### src/rtl/fbcpu_memory_if.sv
// Bus bundle between the FBCPU core / program loader (master) and the
// fbcpu_memory responder (slave). Signal names follow the core's own names.
//
// Handshake: a loader word moves on a rising clock edge where ld_valid and
// ld_ready are both 1. A valid word is held stable until that edge, and
// ld_ready never depends combinationally on ld_valid.
interface fbcpu_memory_if #(
  parameter int ADDRESS_WIDTH = 6,
  parameter int DATA_WIDTH    = 10
);
  // core port
  logic [ADDRESS_WIDTH-1:0] MAR;
  logic [DATA_WIDTH-1:0]    MDRIn;
  logic                     RAMWr;
  logic [DATA_WIDTH-1:0]    MDROut;
  // program loader stream
  logic                     ld_start;
  logic                     ld_valid;
  logic [DATA_WIDTH-1:0]    ld_data;
  logic                     ld_last;
  logic                     ld_ready;
  logic                     ld_done;
  // status
  logic                     cpu_hold;
  logic                     wr_fault;

  modport master (
    output MAR, MDRIn, RAMWr, ld_start, ld_valid, ld_data, ld_last,
    input  MDROut, ld_ready, ld_done, cpu_hold, wr_fault
  );

  modport slave (
    input  MAR, MDRIn, RAMWr, ld_start, ld_valid, ld_data, ld_last,
    output MDROut, ld_ready, ld_done, cpu_hold, wr_fault
  );
endinterface

### src/rtl/fbcpu_memory.sv
// fbcpu_memory: single-port word RAM answering the FBCPU core, with a
// sequential program loader that owns the array while active and holds the
// core in reset through cpu_hold. The whole array is zeroed after reset.
//
// Optional feature macro: FBCPU_MEM_WRPROT_EN
//   defined   -> core writes below PROT_LIMIT are dropped and raise sticky wr_fault
//   undefined -> every address is writable, wr_fault is tied to 0
//
// State machine: CLEAR -> RUN -> LOAD -> RUN. The current state is exposed on
// dbg_state_o (0 = CLEAR, 1 = RUN, 2 = LOAD).
module fbcpu_memory #(
  parameter int ADDRESS_WIDTH = 6,
  parameter int DATA_WIDTH    = 10,
  parameter int PROT_LIMIT    = 8
) (
  input  logic                 clk,
  input  logic                 rst,        // asynchronous, active low
  fbcpu_memory_if.slave        bus,
  output logic [1:0]           dbg_state_o
);

  localparam int DEPTH = 1 << ADDRESS_WIDTH;
  localparam logic [ADDRESS_WIDTH-1:0] LAST_ADDR = '1;
  // One extra bit so a PROT_LIMIT equal to the depth still compares correctly.
  localparam logic [ADDRESS_WIDTH:0] PROT_LIM = (ADDRESS_WIDTH+1)'(PROT_LIMIT);

`ifdef FBCPU_MEM_WRPROT_EN
  localparam bit PROT_EN = 1'b1;
`else
  localparam bit PROT_EN = 1'b0;
`endif

  typedef enum logic [1:0] {
    ST_CLEAR = 2'd0,
    ST_RUN   = 2'd1,
    ST_LOAD  = 2'd2
  } state_t;

  state_t                    state_q;
  logic [ADDRESS_WIDTH-1:0]  ptr_q;       // shared clear / load pointer
  logic [DATA_WIDTH-1:0]     mdrout_q;
  logic                      ld_ready_q;
  logic                      ld_done_q;
  logic                      cpu_hold_q;

  logic [DATA_WIDTH-1:0]     mem_q [DEPTH];

  // single write port, steered by the state machine
  logic                      mem_we;
  logic [ADDRESS_WIDTH-1:0]  mem_addr;
  logic [DATA_WIDTH-1:0]     mem_wdata;

  logic                      prot_hit;
  logic                      core_wr_ok;
  logic                      load_xfer;
  logic                      load_exit;

  // A core write to the protected low region is only blocked when the feature is built in.
  assign prot_hit   = PROT_EN && ({1'b0, bus.MAR} < PROT_LIM);
  assign core_wr_ok = bus.RAMWr && !prot_hit;

  // A loader word moves only while LOAD is advertising ready.
  assign load_xfer  = (state_q == ST_LOAD) && bus.ld_valid && ld_ready_q;
  // Leave LOAD after the flagged last word or after filling the top word,
  // so the pointer never wraps back onto word 0.
  assign load_exit  = load_xfer && (bus.ld_last || (ptr_q == LAST_ADDR));

  // Select who writes the array this cycle: clearer, core, or loader.
  always_comb begin
    mem_we    = 1'b0;
    mem_addr  = ptr_q;
    mem_wdata = '0;
    case (state_q)
      ST_CLEAR: begin
        mem_we    = 1'b1;
        mem_addr  = ptr_q;
        mem_wdata = '0;
      end
      ST_RUN: begin
        mem_we    = core_wr_ok;
        mem_addr  = bus.MAR;
        mem_wdata = bus.MDRIn;
      end
      ST_LOAD: begin
        mem_we    = load_xfer;
        mem_addr  = ptr_q;
        mem_wdata = bus.ld_data;
      end
      default: begin
        mem_we    = 1'b0;
      end
    endcase
  end

  // Array write port; contents are deliberately not reset (CLEAR zeroes them).
  always_ff @(posedge clk) begin
    if (mem_we) begin
      mem_q[mem_addr] <= mem_wdata;
    end
  end

  // Control FSM with registered read data and status outputs.
  always_ff @(posedge clk or negedge rst) begin
    if (!rst) begin
      state_q    <= ST_CLEAR;
      ptr_q      <= '0;
      mdrout_q   <= '0;
      ld_ready_q <= 1'b0;
      ld_done_q  <= 1'b0;
      cpu_hold_q <= 1'b1;
    end else begin
      ld_done_q <= 1'b0;
      case (state_q)
        ST_CLEAR: begin
          mdrout_q   <= '0;
          ld_ready_q <= 1'b0;
          cpu_hold_q <= 1'b1;
          ptr_q      <= ptr_q + 1'b1;
          if (ptr_q == LAST_ADDR) begin
            state_q    <= ST_RUN;
            cpu_hold_q <= 1'b0;
          end
        end
        ST_RUN: begin
          // Read-first: the old word is captured even when this edge writes it.
          mdrout_q   <= mem_q[bus.MAR];
          ld_ready_q <= 1'b0;
          cpu_hold_q <= 1'b0;
          if (bus.ld_start) begin
            state_q    <= ST_LOAD;
            ptr_q      <= '0;
            ld_ready_q <= 1'b1;
            cpu_hold_q <= 1'b1;
          end
        end
        ST_LOAD: begin
          mdrout_q <= '0;
          if (load_xfer) begin
            ptr_q <= ptr_q + 1'b1;
          end
          if (load_exit) begin
            state_q    <= ST_RUN;
            ld_ready_q <= 1'b0;
            ld_done_q  <= 1'b1;
            cpu_hold_q <= 1'b0;
          end
        end
        default: begin
          state_q    <= ST_CLEAR;
          ptr_q      <= '0;
          mdrout_q   <= '0;
          ld_ready_q <= 1'b0;
          cpu_hold_q <= 1'b1;
        end
      endcase
    end
  end

`ifdef FBCPU_MEM_WRPROT_EN
  logic wr_fault_q;

  // Sticky record of any dropped core write into the protected region.
  always_ff @(posedge clk or negedge rst) begin
    if (!rst) begin
      wr_fault_q <= 1'b0;
    end else if ((state_q == ST_RUN) && bus.RAMWr && prot_hit) begin
      wr_fault_q <= 1'b1;
    end
  end

  assign bus.wr_fault = wr_fault_q;
`else
  assign bus.wr_fault = 1'b0;
`endif

  assign bus.MDROut   = mdrout_q;
  assign bus.ld_ready = ld_ready_q;
  assign bus.ld_done  = ld_done_q;
  assign bus.cpu_hold = cpu_hold_q;
  assign dbg_state_o  = state_q;

endmodule

### src/flat_wrapper.sv
// flat-port wrapper written by rule: the top's interface ports become plain ports
module fbcpu_memory_flat 
#(
  parameter int ADDRESS_WIDTH = 6,
  parameter int DATA_WIDTH    = 10,
  parameter int PROT_LIMIT    = 8
)
  (clk, rst, dbg_state_o, bus_MAR, bus_MDRIn, bus_RAMWr, bus_ld_start, bus_ld_valid, bus_ld_data, bus_ld_last, bus_MDROut, bus_ld_ready, bus_ld_done, bus_cpu_hold, bus_wr_fault);
  fbcpu_memory_if #(.ADDRESS_WIDTH(ADDRESS_WIDTH), .DATA_WIDTH(DATA_WIDTH)) bus_i ();
  input  logic clk;
  input  logic rst;
  output logic [1:0] dbg_state_o;
  input wire logic [$bits(bus_i.MAR)-1:0] bus_MAR;
  input wire logic [$bits(bus_i.MDRIn)-1:0] bus_MDRIn;
  input wire logic [$bits(bus_i.RAMWr)-1:0] bus_RAMWr;
  input wire logic [$bits(bus_i.ld_start)-1:0] bus_ld_start;
  input wire logic [$bits(bus_i.ld_valid)-1:0] bus_ld_valid;
  input wire logic [$bits(bus_i.ld_data)-1:0] bus_ld_data;
  input wire logic [$bits(bus_i.ld_last)-1:0] bus_ld_last;
  output wire logic [$bits(bus_i.MDROut)-1:0] bus_MDROut;
  output wire logic [$bits(bus_i.ld_ready)-1:0] bus_ld_ready;
  output wire logic [$bits(bus_i.ld_done)-1:0] bus_ld_done;
  output wire logic [$bits(bus_i.cpu_hold)-1:0] bus_cpu_hold;
  output wire logic [$bits(bus_i.wr_fault)-1:0] bus_wr_fault;
  assign bus_i.MAR = bus_MAR;
  assign bus_i.MDRIn = bus_MDRIn;
  assign bus_i.RAMWr = bus_RAMWr;
  assign bus_i.ld_start = bus_ld_start;
  assign bus_i.ld_valid = bus_ld_valid;
  assign bus_i.ld_data = bus_ld_data;
  assign bus_i.ld_last = bus_ld_last;
  assign bus_MDROut = bus_i.MDROut;
  assign bus_ld_ready = bus_i.ld_ready;
  assign bus_ld_done = bus_i.ld_done;
  assign bus_cpu_hold = bus_i.cpu_hold;
  assign bus_wr_fault = bus_i.wr_fault;
  fbcpu_memory #(.ADDRESS_WIDTH(ADDRESS_WIDTH), .DATA_WIDTH(DATA_WIDTH), .PROT_LIMIT(PROT_LIMIT)) u_core (.clk(clk), .rst(rst), .bus(bus_i), .dbg_state_o(dbg_state_o));
endmodule
### config.mk
export PLATFORM = asap7
export DESIGN_NAME = fbcpu_memory_flat
export DESIGN_NICKNAME = d
export VERILOG_FILES = /design/src/rtl/fbcpu_memory_if.sv /design/src/rtl/fbcpu_memory.sv /design/src/flat_wrapper.sv
export SDC_FILE = /design/constraint.sdc
export NUM_CORES = 1
export LEC_CHECK = 0
export ABC_AREA = 1
export BUFFER_PORTS_ARGS = -buffer_cell BUFx2_ASAP7_75t_R
export CAP_MARGIN = 25
export CORE_MARGIN = 1.5
export CORE_UTILIZATION = 43
export CORNER = WC
export DETAILED_ROUTE_END_ITERATION = 16
export SETUP_SLACK_MARGIN = 2.0
export SLEW_MARGIN = 20
export SYNTH_ARGS = -nofsm -noshare
export SYNTH_HDL_FRONTEND = slang
export SYNTH_SLANG_ARGS = --single-unit
### constraint.sdc
# times in ps, capacitances in fF
create_clock -name clk -period 730 [get_ports clk]
set_input_delay 109.5 -clock clk [delete_from_list [all_inputs] [get_ports clk]]
set_output_delay 109.5 -clock clk [all_outputs]
set_load 5 [all_outputs]
### asap7_excerpts/config.mk
# From asap7/config.mk (excerpt)
# A value set with ?= is a default, which the design's own settings replace.
export DONT_USE_CELLS          = *x1p*_ASAP7* *xp*_ASAP7*
export DONT_USE_CELLS          += SDF* ICG*
export IO_PLACER_H             ?= M4
export IO_PLACER_V             ?= M5
export MIN_ROUTING_LAYER       ?= M2
export MIN_CLK_ROUTING_LAYER   ?= M4
export MAX_ROUTING_LAYER       ?= M7
### asap7_excerpts/tech.lef
# From asap7/lef/asap7_tech_1x_201209.lef (excerpt)
LAYER M2
  TYPE ROUTING ;
  DIRECTION HORIZONTAL ;
  WIDTH 0.018 ;
  PITCH 0.045 0.036 ;
END M2
LAYER M3
  TYPE ROUTING ;
  DIRECTION VERTICAL ;
  PITCH 0.036 ;
  WIDTH 0.018 ;
END M3
LAYER M4
  TYPE ROUTING ;
  DIRECTION HORIZONTAL ;
  PITCH 0.048 ;
  WIDTH 0.024 ;
END M4
LAYER M5
  TYPE ROUTING ;
  DIRECTION VERTICAL ;
  PITCH 0.048 ;
  WIDTH 0.024 ;
END M5
LAYER M6
  TYPE ROUTING ;
  DIRECTION HORIZONTAL ;
  PITCH 0.064 ;
  WIDTH 0.032 ;
END M6
LAYER M7
  TYPE ROUTING ;
  DIRECTION VERTICAL ;
  PITCH 0.064 ;
  WIDTH 0.032 ;
  TYPE ROUTING ;
  DIRECTION VERTICAL ;
END M7
# From asap7/lef/asap7sc7p5t_28_R_1x_220121a.lef (excerpt)
SITE asap7sc7p5t
  CLASS CORE ;
  SIZE 0.054 BY 0.270 ;
END asap7sc7p5t
### asap7_excerpts/setRC.tcl
# From asap7/setRC.tcl (excerpt)
# kohm/um and fF/um, for estimates until the routed wires are extracted.
set_layer_rc -layer M2 -resistance 4.62311E-02 -capacitance 1.84542E-01
set_layer_rc -layer M3 -resistance 3.63251E-02 -capacitance 1.53955E-01
set_layer_rc -layer M4 -resistance 2.03083E-02 -capacitance 1.89434E-01
set_layer_rc -layer M5 -resistance 1.93005E-02 -capacitance 1.71593E-01
set_layer_rc -layer M6 -resistance 1.18619E-02 -capacitance 1.76146E-01
set_layer_rc -layer M7 -resistance 1.25311E-02 -capacitance 1.47030E-01
set_wire_rc -signal -resistance 3.23151E-02 -capacitance 1.73323E-01
set_wire_rc -clock -resistance 5.13971E-02 -capacitance 1.44549E-01
### asap7_excerpts/cells.lib
/* Parts of the Liberty data used for synthesis and timing (excerpt, values as in the source).
   Cells: for some kinds of gate, the type with the most total area after synthesis of run 1. It
   also covers part of the worst setup path after synthesis of run 1. Delay tables are given for
   some arcs of that path. All files have the units and conditions of the first. Everything else is
   left out. */
/* asap7/lib/NLDM/asap7sc7p5t_AO_RVT_SS_nldm_211120.lib.gz */
library (asap7sc7p5t_AO_RVT_SS_nldm_211120) {
  delay_model : table_lookup;
  capacitive_load_unit (1,ff);
  leakage_power_unit : "1pW";
  time_unit : "1ps";
  voltage_unit : "1V";
  nom_temperature : 100;
  nom_voltage : 0.63;
  operating_conditions (PVT_0P63V_100C) {
    process : 1;
    temperature : 100;
    voltage : 0.63;
  }
  cell (AO21x1_ASAP7_75t_R) {
    area : 0.08748;
    leakage_power () {
      value : 1595.57;
    }
    pin (Y) {
      direction : output;
      function : "(A1 * A2) + (B)";
    }
    pin (A1) {
      direction : input;
      capacitance : 0.514506;
    }
    pin (A2) {
      direction : input;
      capacitance : 0.528252;
    }
    pin (B) {
      direction : input;
      capacitance : 0.529141;
    }
  }
}
/* asap7/lib/NLDM/asap7sc7p5t_INVBUF_RVT_SS_nldm_220122.lib.gz */
library (asap7sc7p5t_INVBUF_RVT_SS_nldm_211120) {
  lu_table_template (delay_template_7x7_x1) {
    variable_1 : input_net_transition;
    variable_2 : total_output_net_capacitance;
  }
  cell (BUFx3_ASAP7_75t_R) {
    area : 0.08748;
    pin (Y) {
      direction : output;
      function : "A";
      timing () {
        related_pin : "A";
        timing_sense : positive_unate;
        timing_type : combinational;
        cell_rise (delay_template_7x7_x1) {
          index_1 ("5, 10, 20, 40, 80, 160, 320");
          index_2 ("1.44, 2.88, 5.76, 11.52, 23.04, 46.08, 92.16");
          values ( \
            "21.6123, 25.3873, 32.0785, 44.7256, 69.5331, 118.873, 217.384", \
            "23.3848, 27.1437, 33.8478, 46.5008, 71.3093, 120.657, 219.173", \
            "27.1431, 30.8771, 37.5719, 50.2205, 75.0318, 124.384, 222.905", \
            "33.8486, 37.6256, 44.2903, 56.9299, 81.7746, 131.14, 229.669", \
            "43.5504, 47.4832, 54.324, 67.0602, 91.8163, 141.166, 239.709", \
            "57.0291, 61.3566, 68.4197, 81.1013, 105.991, 155.123, 253.688", \
            "75.1665, 80.082, 87.7301, 100.672, 125.284, 174.562, 273.628" \
          );
        }
      }
    }
    pin (A) {
      direction : input;
      capacitance : 0.587707;
    }
  }
}
/* asap7/lib/NLDM/asap7sc7p5t_OA_RVT_SS_nldm_211120.lib.gz */
library (asap7sc7p5t_OA_RVT_SS_nldm_211120) {
  cell (OAI21x1_ASAP7_75t_R) {
    area : 0.11664;
    leakage_power () {
      value : 1909.21;
    }
    pin (Y) {
      direction : output;
      function : "(!A1 * !A2) + (!B)";
    }
    pin (A1) {
      direction : input;
      capacitance : 1.02824;
    }
    pin (A2) {
      direction : input;
      capacitance : 0.874367;
    }
    pin (B) {
      direction : input;
      capacitance : 1.16756;
    }
  }
}
/* asap7/lib/NLDM/asap7sc7p5t_SEQ_RVT_SS_nldm_220123.lib */
library (asap7sc7p5t_SEQ_RVT_SS_nldm_220123) {
  cell (DFFHQNx1_ASAP7_75t_R) {
    area : 0.2916;
    leakage_power () {
      value : 3148.24;
    }
    pin (QN) {
      direction : output;
      function : "IQN";
    }
    pin (CLK) {
      direction : input;
      capacitance : 0.446638;
    }
    pin (D) {
      direction : input;
      capacitance : 0.524726;
    }
    ff (IQN,IQNN) {
      clocked_on : "CLK";
      next_state : "!D";
    }
  }
}
/* asap7/lib/NLDM/asap7sc7p5t_SIMPLE_RVT_SS_nldm_211120.lib.gz */
library (asap7sc7p5t_SIMPLE_RVT_SS_nldm_211120) {
  lu_table_template (delay_template_7x7_x1) {
    variable_1 : input_net_transition;
    variable_2 : total_output_net_capacitance;
  }
  cell (NAND2x1_ASAP7_75t_R) {
    area : 0.08748;
    leakage_power () {
      value : 1019.9;
    }
    pin (Y) {
      direction : output;
      function : "(!A) + (!B)";
      timing () {
        related_pin : "B";
        timing_sense : negative_unate;
        timing_type : combinational;
        cell_fall (delay_template_7x7_x1) {
          index_1 ("5, 10, 20, 40, 80, 160, 320");
          index_2 ("0.72, 1.44, 2.88, 5.76, 11.52, 23.04, 46.08");
          values ( \
            "9.04854, 12.295, 18.7377, 31.3295, 56.5121, 106.926, 207.685", \
            "10.6959, 13.9157, 20.2713, 32.9274, 58.1465, 108.504, 209.284", \
            "13.6523, 17.3212, 23.6727, 36.3268, 61.5266, 111.892, 212.49", \
            "17.6222, 22.6604, 30.5918, 43.5317, 68.4885, 118.522, 219.377", \
            "22.5577, 29.4689, 40.4363, 56.6554, 82.4762, 132.469, 232.882", \
            "28.3729, 38.0318, 53.0942, 75.6394, 108.877, 159.779, 261.03", \
            "34.65, 47.8183, 68.7592, 99.8869, 144.873, 213.552, 318.866" \
          );
        }
      }
    }
    pin (A) {
      direction : input;
      capacitance : 0.924899;
    }
    pin (B) {
      direction : input;
      capacitance : 0.924444;
    }
  }
  cell (NOR2x1_ASAP7_75t_R) {
    area : 0.08748;
    leakage_power () {
      value : 1352.53;
    }
    pin (Y) {
      direction : output;
      function : "(!A * !B)";
    }
    pin (A) {
      direction : input;
      capacitance : 0.940205;
    }
    pin (B) {
      direction : input;
      capacitance : 0.955654;
    }
  }
  cell (OR3x1_ASAP7_75t_R) {
    area : 0.08748;
    pin (Y) {
      direction : output;
      function : "(A) + (B) + (C)";
      timing () {
        related_pin : "A";
        timing_sense : positive_unate;
        timing_type : combinational;
        cell_fall (delay_template_7x7_x1) {
          index_1 ("5, 10, 20, 40, 80, 160, 320");
          index_2 ("0.72, 1.44, 2.88, 5.76, 11.52, 23.04, 46.08");
          values ( \
            "40.2782, 45.7847, 54.8203, 70.3233, 98.9317, 154.837, 266.233", \
            "41.0128, 46.5391, 55.5728, 71.062, 99.6926, 155.596, 266.997", \
            "43.2267, 48.7517, 57.772, 73.2835, 101.901, 157.831, 269.216", \
            "48.7704, 54.2611, 63.2867, 78.7947, 107.433, 163.352, 274.741", \
            "58.1873, 64.1409, 73.3708, 89.0467, 117.685, 173.83, 285.179", \
            "71.2779, 77.2032, 86.6937, 102.781, 132.016, 187.896, 299.295", \
            "89.822, 96.1613, 106.068, 122.492, 151.865, 208.502, 320.693" \
          );
        }
      }
    }
    pin (A) {
      direction : input;
      capacitance : 0.549179;
    }
    pin (B) {
      direction : input;
      capacitance : 0.510903;
    }
    pin (C) {
      direction : input;
      capacitance : 0.511424;
    }
  }
}
======== Use of the excerpt's cells after synthesis of run 1 ========
cells by type
  library cell                   number  area (um^2)
  DFFHQNx1                       640     186.624
  OAI21x1                        910     106.142
  NAND2x1                        486     42.515
  AO21x1                         454     39.716
  NOR2x1                         245     21.433
  BUFx3                          95      8.311
  OR3x1                          10      0.875
  types not in the excerpt (26)  959     92.875
  total                          3799    498.490

======== Cell delays on the worst setup path before layout of run 1 ========
Ideal clock, no wire load.
launch
  path kind ............................... register to register
  clock arrival at the launching flip-flop .. 0.0 ps
arcs
  library cell  arc        edges         input slew (ps)  output load (fF)  cell delay (ps)  output arrival (ps)
  DFFASRHQNx1   CLK -> QN  rise -> fall  0.0              4.95              116.8            116.8
  INVx2         A -> Y     fall -> rise  79.4             5.92              49.5             166.3
  NAND2x1       B -> Y     rise -> fall  60.2             0.55              18.7             185.0
  OR3x1         A -> Y     fall -> fall  21.1             3.87              63.4             248.4
  NAND2x2       B -> Y     fall -> rise  49.7             5.18              40.5             288.9
  NAND2x1       B -> Y     rise -> fall  51.5             4.69              42.1             331.1
  NOR2x2        B -> Y     fall -> rise  54.2             5.98              41.6             372.7
  BUFx3         A -> Y     rise -> rise  57.2             11.55             61.4             434.0
  NAND2x1       B -> Y     rise -> fall  60.8             1.51              26.7             460.7
  BUFx3         A -> Y     fall -> fall  30.3             8.87              48.1             508.8
  OAI21x1       A1 -> Y    fall -> rise  36.5             0.52              22.5             531.3
at the end point
  arrival ................................. 531.3 ps
  data required time ...................... 700.1 ps
  path slack .............................. 168.8 ps

==> results.sh, run 1 <==
export IMPL_status="finished, final reports clean"
export IMPL_path_max_fanout=26
export IMPL_synth_compound_area_frac=0.385
export IMPL_worst_path_largest_cell_delay_ps=120
export IMPL_die_height_um=37.0
export IMPL_hold_slack_ps=13.3
export IMPL_path_clk_slew_ps=26
export IMPL_htree_levels=2
export IMPL_cts_tree="done"
export IMPL_path_class="flip-flop to flip-flop"
export IMPL_fmax_mhz=1420
export IMPL_crit_family="simple AND/OR/NAND/NOR gates"
export IMPL_clock_path_buffers=3
export IMPL_synth_simple_area_share=0.142
export IMPL_path_common_cell="BUFx2"
export IMPL_slew_headroom=0.262
export IMPL_synth_comb_area_leader="compound AO/OA/AOI/OAI gates"
export IMPL_timing_setup_tns_ps=0
export IMPL_drt_iter0_markers=553
export IMPL_worstMarginPinSlew_ps=236
export IMPL_crit_path_start_kind="flip-flop"
export IMPL_syn_area_per_cell_um2=0.131
export IMPL_cpMaxStageDelayCell="DFFASRHQNx1"
export IMPL_cp_cell_sequence="BUFx2 -> NAND2x1 -> OR3x1 -> NAND2x2 -> NAND2x1 -> BUFx2 -> NOR2x2 -> BUFx2 -> NAND2x2 -> OAI21x1"
export IMPL_viasPerCell=8.13
export IMPL_grt_remaining_overflow=0
export IMPL_gp_congestion=0.586
export IMPL_p_per_area_mw_per_mm2=6890
export IMPL_core_mm2=0.00115
export IMPL_rsz0062_at_grt="no"
export IMPL_wl_m4_um=956
export IMPL_required_ps=839
export IMPL_diodes=0
export IMPL_worstSkewPairLatency_ps=145
export IMPL_cp_end_kind="flip-flop"
export IMPL_design_power_total_mw=3.56
export IMPL_place_inst=3990
export IMPL_syn_area_um2=498
export IMPL_post_route_period_util=0.965
export IMPL_maxCapViolations=0
export IMPL_grt_max_degree=72
export IMPL_synthDistinctLibCells=33
export IMPL_num_rows=125
export IMPL_path_buf_inv=3
export IMPL_synth_seq_cells=661
export IMPL_fin_nets=3754
export IMPL_drc_errors=0
export IMPL_drive_above_1_share=0.104
export IMPL_finalHoldViolCount=0
export IMPL_synthCells=3799
export IMPL_synth_xor_area_frac=0
export IMPL_dp_hpwl_um=8000
export IMPL_grt_usage=0.104
export IMPL_final_cells=4067
export IMPL_initial_core_util=0.434
export IMPL_syn_to_final_growth_pct=3.61
export IMPL_numCtsBuffers=40
export IMPL_drtPass1Iterations=4
export IMPL_wl_um=12000
export IMPL_arrival_ps=814
export IMPL_wire_per_inst_um=2.95
export IMPL_skew_ps=15.5
export IMPL_ios=48
export IMPL_yosysSeqAreaShare=0.390
export IMPL_wl_m3_um=5750
export IMPL_period_needed_ps=705
export IMPL_hp_class="input pin to flip-flop"
export IMPL_grt_pass1_wl_um=17600
export IMPL_finalSetupViolCount=0
export IMPL_yosysWarnings=1
export IMPL_final_cell_mix="OAI21x1, DFFHQNx1, NAND2x1"
export IMPL_io_buffers=46
export IMPL_drv_slew=0
export IMPL_die_w_um=37.0
export IMPL_layout_commonest_cell="OAI21x1"
export IMPL_antenna_left=0
export IMPL_via_count=33065
export IMPL_wirelength_m2_um=5120
export IMPL_vdd_drop_max_v=0.00256
export IMPL_clock_sinks=661
export IMPL_die_area_mm2=0.00137
export IMPL_synthAdderAreaFrac=0
export IMPL_p_leak_nw=5730
export IMPL_grt_pass1_vias=28579
export IMPL_root_buffer="BUFx8"
[power breakdown]
part	total (mW)	internal, mW	switching (mW)
Clock	0.660	0.346	0.314
Sequential	1.58	1.40	0.186
Combinational	1.32	0.478	0.836
[tightest hold or removal path: stages]
cell,delay (ps)
BUFx2,25
INVx1,25
OAI22x1,19
[final timing paths]
path	slack (ps)	cells after the start	endpoint	from
max	25	10	u_core.mem_q[4][9]$_DFFE_PP_	u_core.dbg_state_o[0]$_DFFE_PN0P_
min	13	3	u_core.bus.ld_ready$_DFFE_PN0P_	bus_ld_start
max reg2reg	25	10	u_core.mem_q[4][9]$_DFFE_PP_	u_core.dbg_state_o[0]$_DFFE_PN0P_
min reg2reg	76	1	u_core.mem_q[63][1]$_DFFE_PP_	u_core.mem_q[63][1]$_DFFE_PP_
max in group asynchronous	622	2	u_core.bus.cpu_hold$_DFFE_PN1P_	rst
min in group asynchronous	19	2	u_core.bus.ld_done$_DFF_PN0_	rst
[flip-flops by register name, summed over array words and instances, names as in the netlist]
| signal | cells |
|---|---|
| u_core.dbg_state_o | 2 |
| u_core.bus.ld_ready | 1 |
| u_core.ptr_q | 6 |
| u_core.bus.MDROut | 10 |
| u_core.bus.ld_done | 1 |
| u_core.mem_q | 640 |
| u_core.bus.cpu_hold | 1 |
[cell type report]
type	count	area, um2
Sequential cell	661	195
Multi-Input combinational cell	2529	263
Fill cell	5747	632
Tap cell	313	9.13
Timing Repair Buffer	226	20.9
Clock inverter	18	1.75
Tie cell	22	0.962
Clock buffer	56	15.0
Inverter	242	11.4
[cell usage after synthesis, drive strengths merged]
library cell  number  area share
DFFASRHQN         21       0.016
TIEHI              1    0.000088
AO32               1     0.00023
AO21             455       0.080
AND2               3     0.00053
INV              242       0.022
AND3               8      0.0014
OA21              28      0.0057
OAI22             22      0.0064
AOI21            291       0.068
NAND2            508       0.092
OAI21            910        0.21
NAND3              6      0.0019
AOI211            24      0.0084
BUF              365       0.061
NOR2             250       0.044
AO22              12      0.0032
TIELO              1    0.000088
OR2                1     0.00018
DFFHQN           640        0.37
OR3               10      0.0018
[per-layer routing]
| layer | vias up | track usage | share of wire |
|---|---|---|---|
| M2 | 19020 | 0.267 | 0.43 |
| M5 | 2 | 0.0138 | 0.014 |
| M4 | 122 | 0.0191 | 0.080 |
| M6 | 0 | 0 | 0 |
| M3 | 1452 | 0.207 | 0.48 |
| M1 | 12469 | - | - |
| M7 | - | 0 | 0 |
[timing repair]
item,in CTS,in global routing
hold buffers,1,0
endpoints found under the setup margin,0,12
resized for setup,0,2
hold endpoints to repair,20,0
setup buffers,0,0
[kinds of logic (layout without fill, tap and decap cells)]
kind of cell / Yosys count / in the layout
AO/OA/AOI/OAI: 1743 / 1743
buffers and inverters: 607 / 542
flip-flops: 661 / 661
other: 2 / 22
AND/OR/NAND/NOR: 786 / 786
[through the flow]
stage | utilization | setup WS, ps | instance area [um2]
global placement | 0.434 | 44.3 | 499
finish | 0.450 | 25.3 | 516
detailed placement | 0.435 | 34.7 | 499
CTS | 0.449 | 16.1 | 516
floorplan | - | 169 | 499
global route | 0.450 | 2.78 | 516
(Power assumes the default switching activity.)
==> run 2: changes to the inputs <==
--- a/config.mk
+++ b/config.mk
@@ -8,7 +8,6 @@
 export ABC_AREA = 1
 export BUFFER_PORTS_ARGS = -buffer_cell BUFx2_ASAP7_75t_R
 export CAP_MARGIN = 25
-export CORE_MARGIN = 1.5
 export CORE_UTILIZATION = 43
 export CORNER = WC
 export DETAILED_ROUTE_END_ITERATION = 16
==> constraint.sdc (replaced) <==
# times in ps, capacitances in fF
create_clock -name clk -period 820 [get_ports clk]
set_input_delay 123 -clock clk [delete_from_list [all_inputs] [get_ports clk]]
set_output_delay 123 -clock clk [all_outputs]
set_load 5 [all_outputs]
==> run 2 against run 1 <==
Net effect:
- wire length grew 0.63%
- cell count shrank 1.1%
- final area shrank 0.88%
- worst setup slack lost 1.8 ps
- critical path depth is the same
==> results.sh, run 2 (synthesis gave the netlist of run 1 again) <==
export IMPL_status="finished, final reports clean"
export IMPL_cp_end_kind="flip-flop"
export IMPL_cts_tree="done"
export IMPL_postCtsSetupBuffers=0
export IMPL_maxCapViolations=0
export IMPL_regMostFlops="u_core.mem_q"
export IMPL_die_height_um=36.0
export IMPL_pre_cts_ws_ps=54.6
export IMPL_viasPerCell=8.26
export IMPL_core_mm2=0.00115
export IMPL_path_max_fanout=26
export IMPL_grt_max_degree=70
export IMPL_syn_to_final_growth_pct=2.70
export IMPL_timing_setup_tns_ps=0
export IMPL_required_ps=941
export IMPL_dp_hpwl_um=7860
export IMPL_worstSkewPairLatency_ps=143
export IMPL_die_area_mm2=0.00130
export IMPL_root_buffer="BUFx8"
export IMPL_seq_area_um2=195
export IMPL_wire_per_inst_um=3.00
export IMPL_antenna_left=0
export IMPL_fmax_mhz=1260
export IMPL_clock_path_buffers=3
export IMPL_final_cell_mix="OAI21x1, DFFHQNx1, NAND2x1"
export IMPL_path_class="flip-flop to flip-flop"
export IMPL_worst_slack_ps=23.5
export IMPL_multiInputGateArea_um2=263
export IMPL_place_area_um2=495
export IMPL_fin_util=0.446
export IMPL_num_rows=125
export IMPL_via_count=33223
export IMPL_rsz0062_at_grt="no"
export IMPL_finalHoldViolCount=0
export IMPL_largest_register_ff_count=640
export IMPL_drt_iter0_markers=510
export IMPL_clock_sinks=661
export IMPL_ios=48
export IMPL_grt_pass1_vias=28643
export IMPL_gp_congestion=0.583
export IMPL_drc_errors=0
export IMPL_post_route_period_util=0.971
export IMPL_io_buffers=46
export IMPL_diodes=0
export IMPL_drtPass1Iterations=5
export IMPL_numCtsBuffers=40
export IMPL_arrival_ps=918
export IMPL_slew_headroom=0.229
export IMPL_final_area_um2=512
export IMPL_p_per_area_mw_per_mm2=6170
export IMPL_p_leak_nw=5620
export IMPL_fillers=5814
export IMPL_grt_pass1_wl_um=17800
export IMPL_crit_path_start_kind="flip-flop"
export IMPL_drive_above_1_share=0.0930
export IMPL_wl_um=12100
export IMPL_grt_usage=0.110
export IMPL_finalSetupViolCount=0
export IMPL_die_w_um=36.0
export IMPL_layout_commonest_cell="OAI21x1"
export IMPL_grt_remaining_overflow=0
export IMPL_fin_nets=3712
export IMPL_worstMarginPinSlew_ps=247
export IMPL_period_needed_ps=796
export IMPL_htree_levels=2
export IMPL_drv_slew=0
export IMPL_initial_core_util=0.434
export IMPL_skew_ps=14.1
export IMPL_hp_class="input pin to flip-flop"
export IMPL_path_clk_slew_ps=24
export IMPL_vdd_drop_max_v=0.00266
==> run 2: through the flow <==
| stage | total power [mW] | instances | hold slack, ps |
|---|---|---|---|
| after detailed placement | 2.60 | 3949 | 77.2 |
| after global placement | 2.59 | 3949 | 76.5 |
| after global routing | 3.26 | 4021 | 11.6 |
| after CTS | 3.17 | 4020 | 10.1 |
| after floorplan | 2.43 | 3819 | 74.1 |
| final | 3.16 | 4021 | 21.9 |
==> run 2: final timing paths <==
path / start / end / slack, ps / cells past startpoint
worst min-delay path: bus_ld_last / u_core.bus.ld_done$_DFF_PN0_ / 22 / 3
worst min register to register: u_core.mem_q[38][4]$_DFFE_PP_ / u_core.mem_q[38][4]$_DFFE_PP_ / 76 / 1
worst max-delay path: u_core.dbg_state_o[0]$_DFFE_PN0P_ / u_core.mem_q[40][7]$_DFFE_PP_ / 24 / 10
worst max register to register: u_core.dbg_state_o[0]$_DFFE_PN0P_ / u_core.mem_q[40][7]$_DFFE_PP_ / 24 / 10
min in group asynchronous: rst / u_core.dbg_state_o[0]$_DFFE_PN0P_ / 29 / 2
max in group asynchronous: rst / u_core.bus.cpu_hold$_DFFE_PN1P_ / 708 / 2
==> run 2: timing repair <==
item / in CTS / in global routing
gates resized for setup: 0 / 0
endpoints found under the hold margin: 10 / 0
endpoints found under the setup margin: 0 / 0
hold buffers: 1 / 0
==> run 2: where the power goes <==
part | switching [mW] | internal [mW]
logic | 0.742 | 0.414
clock network | 0.276 | 0.315
registers | 0.166 | 1.24
==> run 2: area by class of cell <==
| cell class | count | share of cell area |
|---|---|---|
| Clock buffer | 57 | 0.0301 |
| Clock inverter | 13 | 0.00245 |
| Inverter | 242 | 0.0222 |
| Multi-Input combinational cell | 2529 | 0.513 |
| Sequential cell | 661 | 0.380 |
| Tap cell | 313 | 0.0178 |
| Tie cell | 22 | 0.00188 |
| Timing Repair Buffer | 184 | 0.0321 |
==> run 2: worst max-delay path, cell delays in order, from the launching register on <==
cell and delay, ps:
DFFASRHQNx1 147, INVx8 28, NAND2x2 62, NOR2x1 41
AO21x1 65, INVx1 37, AND3x1 120, BUFx5 103
NAND2x1 83, NAND2x1 46, OAI21x1 22
==> run 2: routing by layer <==
| metal | GRT usage | part of all wire | wire length (um) | up-vias |
|---|---|---|---|---|
| M1 | - | - | - | 12381 |
| M2 | 0.276 | 0.42 | 5030 | 19269 |
| M3 | 0.229 | 0.50 | 6010 | 1446 |
| M4 | 0.0155 | 0.071 | 863 | 127 |
| M5 | 0.0140 | 0.014 | 166 | 0 |
| M6 | 0 | 0 | 0 | 0 |
| M7 | 0 | 0 | 0 | - |
==> run 3: changes to the inputs <==
--- a/config.mk
+++ b/config.mk
@@ -8,6 +8,7 @@
 export ABC_AREA = 1
 export BUFFER_PORTS_ARGS = -buffer_cell BUFx2_ASAP7_75t_R
 export CAP_MARGIN = 25
+export CORE_MARGIN = 1.2
 export CORE_UTILIZATION = 43
 export CORNER = WC
 export DETAILED_ROUTE_END_ITERATION = 16
==> run 3 against run 2 <==
Net effect:
- global-route usage decreased by 0.16 points
- register-to-register slack improved by 50 ps
- clock-buffer cell count increased by 3
- clock power decreased by 1%
- die area increased by 2.2%
- highest routed layer unchanged
- clock skew increased by 2.2 ps
- critical path type unchanged
- maximum frequency increased by 6.7%
- sequential power about the same
==> results.sh, run 3 (synthesis gave the netlist of run 1 again) <==
export IMPL_status="finished, final reports clean"
export IMPL_p_per_area_mw_per_mm2=6150
export IMPL_wl_m4_um=882
export IMPL_path_common_cell="NAND2x1"
export IMPL_viasPerCell=8.18
export IMPL_top_layer="M5"
export IMPL_cp_cell_sequence="INVx8 -> NAND2x2 -> NOR2x1 -> AO21x1 -> INVx1 -> AND3x1 -> BUFx6f -> NAND2x1 -> NAND2x1 -> OAI21x1"
export IMPL_grt_pass1_vias=28540
export IMPL_finalSetupViolCount=0
export IMPL_period_needed_ps=747
export IMPL_io_buffers=46
export IMPL_grt_pass1_wl_um=17700
export IMPL_arrival_ps=872
export IMPL_cpMaxStageDelayCell="DFFASRHQNx1"
export IMPL_drtPass1Iterations=4
export IMPL_die_w_um=36.4
export IMPL_ios=48
export IMPL_p_leak_nw=5740
export IMPL_hp_class="input pin to flip-flop"
export IMPL_dp_hpwl_um=7840
export IMPL_largest_register_ff_count=640
export IMPL_path_class="flip-flop to flip-flop"
export IMPL_rr_worst_depth=10
export IMPL_hold_start="bus_ld_last"
export IMPL_vdd_drop_max_v=0.00330
export IMPL_diodes=0
export IMPL_rsz0062_at_grt="no"
export IMPL_worstHoldPathCells=3
export IMPL_fin_nets=3736
export IMPL_wire_per_inst_um=2.99
export IMPL_cp_end_kind="flip-flop"
export IMPL_core_mm2=0.00115
export IMPL_worstMarginPinSlew_ps=247
export IMPL_htree_levels=2
export IMPL_clock_sinks=661
export IMPL_cts_tree="done"
export IMPL_path_clk_slew_ps=23
export IMPL_required_ps=945
export IMPL_post_route_period_util=0.911
export IMPL_timing_setup_tns_ps=0
export IMPL_worstSkewPairLatency_ps=145
export IMPL_regMostFlops="u_core.mem_q"
export IMPL_clock_path_buffers=3
export IMPL_finalHoldViolCount=0
export IMPL_design_power_total_mw=3.17
export IMPL_drv_slew=0
export IMPL_die_area_mm2=0.00133
export IMPL_grt_max_degree=68
export IMPL_drive_above_1_share=0.0991
export IMPL_final_cell_mix="OAI21x1, DFFHQNx1, NAND2x1"
export IMPL_wirelength_m2_um=5170
export IMPL_drc_errors=0
export IMPL_rrSetupSlack_ps=73
export IMPL_wl_um=12100
export IMPL_maxCapViolations=0
export IMPL_crit_path_start_kind="flip-flop"
export IMPL_root_buffer="BUFx8"
export IMPL_crit_start="u_core.dbg_state_o[0]$_DFFE_PN0P_"
export IMPL_rr_startpoint="u_core.dbg_state_o[0]$_DFFE_PN0P_"
export IMPL_cts_resized_gates=0
export IMPL_path_max_fanout=16
export IMPL_via_count=33084
export IMPL_fillers=5745
export IMPL_slew_headroom=0.230
export IMPL_grt_remaining_overflow=0
export IMPL_worst_path_largest_cell_delay_ps=144
export IMPL_grt_usage=0.109
export IMPL_wl_m3_um=5830
export IMPL_antenna_left=0
export IMPL_numCtsBuffers=40
export IMPL_drt_iter0_markers=645
export IMPL_gp_congestion=0.570
export IMPL_syn_to_final_growth_pct=3.50
export IMPL_num_rows=125
export IMPL_initial_core_util=0.435
export IMPL_fmax_mhz=1340
export IMPL_skew_ps=16.3
export IMPL_layout_commonest_cell="OAI21x1"
export IMPL_die_height_um=36.4
-- run 3: cell count changes in the layout (fill, tap and decap cells not counted), sizes merged --
cell	delta
BUF	+27
INV	-2
-- run 3: critical path: cells and delay by family (launching register included) --
kind,cells,cell delay [ps]
flip-flops,1,144
buffers and inverters,3,132
AO/OA/AOI/OAI,2,94
AND/OR/NAND/NOR,5,339
-- run 3: layer usage --
layer	GRT usage	up-vias
M3	0.218	1507
M5	0.0153	0
M1	-	12430
M6	0	0
M7	0	-
M4	0.0164	141
M2	0.279	19006
-- run 3: where the power goes --
| group | switching, mW | internal, mW | total [mW] |
|---|---|---|---|
| combinational | 0.747 | 0.427 | 1.18 |
| sequential | 0.166 | 1.24 | 1.41 |
| clock | 0.276 | 0.309 | 0.585 |
| total | 1.19 | 1.98 | 3.17 |
-- run 3: final timing paths --
check | to
setup / recovery | u_core.mem_q[50][1]$_DFFE_PP_
max in group asynchronous | u_core.bus.cpu_hold$_DFFE_PN1P_
hold / removal | u_core.bus.ld_done$_DFF_PN0_
setup reg to reg | u_core.mem_q[50][1]$_DFFE_PP_
min in group asynchronous | u_core.ptr_q[5]$_DFFE_PN0P_
hold reg to reg | u_core.mem_q[6][1]$_DFFE_PP_
-- run 3: cell type report --
cell class | instances | area, um2 | area share
flip-flops and latches | 661 | 195 | 0.377
tie cells | 22 | 0.962 | 0.00187
repair buffers | 208 | 20.6 | 0.0398
multi-input cells | 2529 | 263 | 0.509
clock inverters | 11 | 1.28 | 0.00249
inverters | 242 | 11.4 | 0.0220
well taps | 313 | 9.13 | 0.0177
clock buffers | 60 | 15.3 | 0.0296
-- run 3: what timing repair did --
| item | 4_1_cts | 5_1_grt |
|---|---|---|
| setup buffers | 0 | 0 |
| hold buffers | 1 | 0 |
| hold endpoints to repair | 10 | 0 |
-- run 3: metrics by stage --
step	utilization	hold WS [ps]	worst slack [ps]	instance area, um2	std cells
after global placement	0.432	76.4	115	495	3949
after CTS	0.448	8.43	84.7	514	4034
after global routing	0.450	11.2	56.5	516	4046
after floorplan	-	74.1	259	499	3819
final	0.450	20.6	73.4	516	4046
after detailed placement	0.434	76.3	104	497	3962
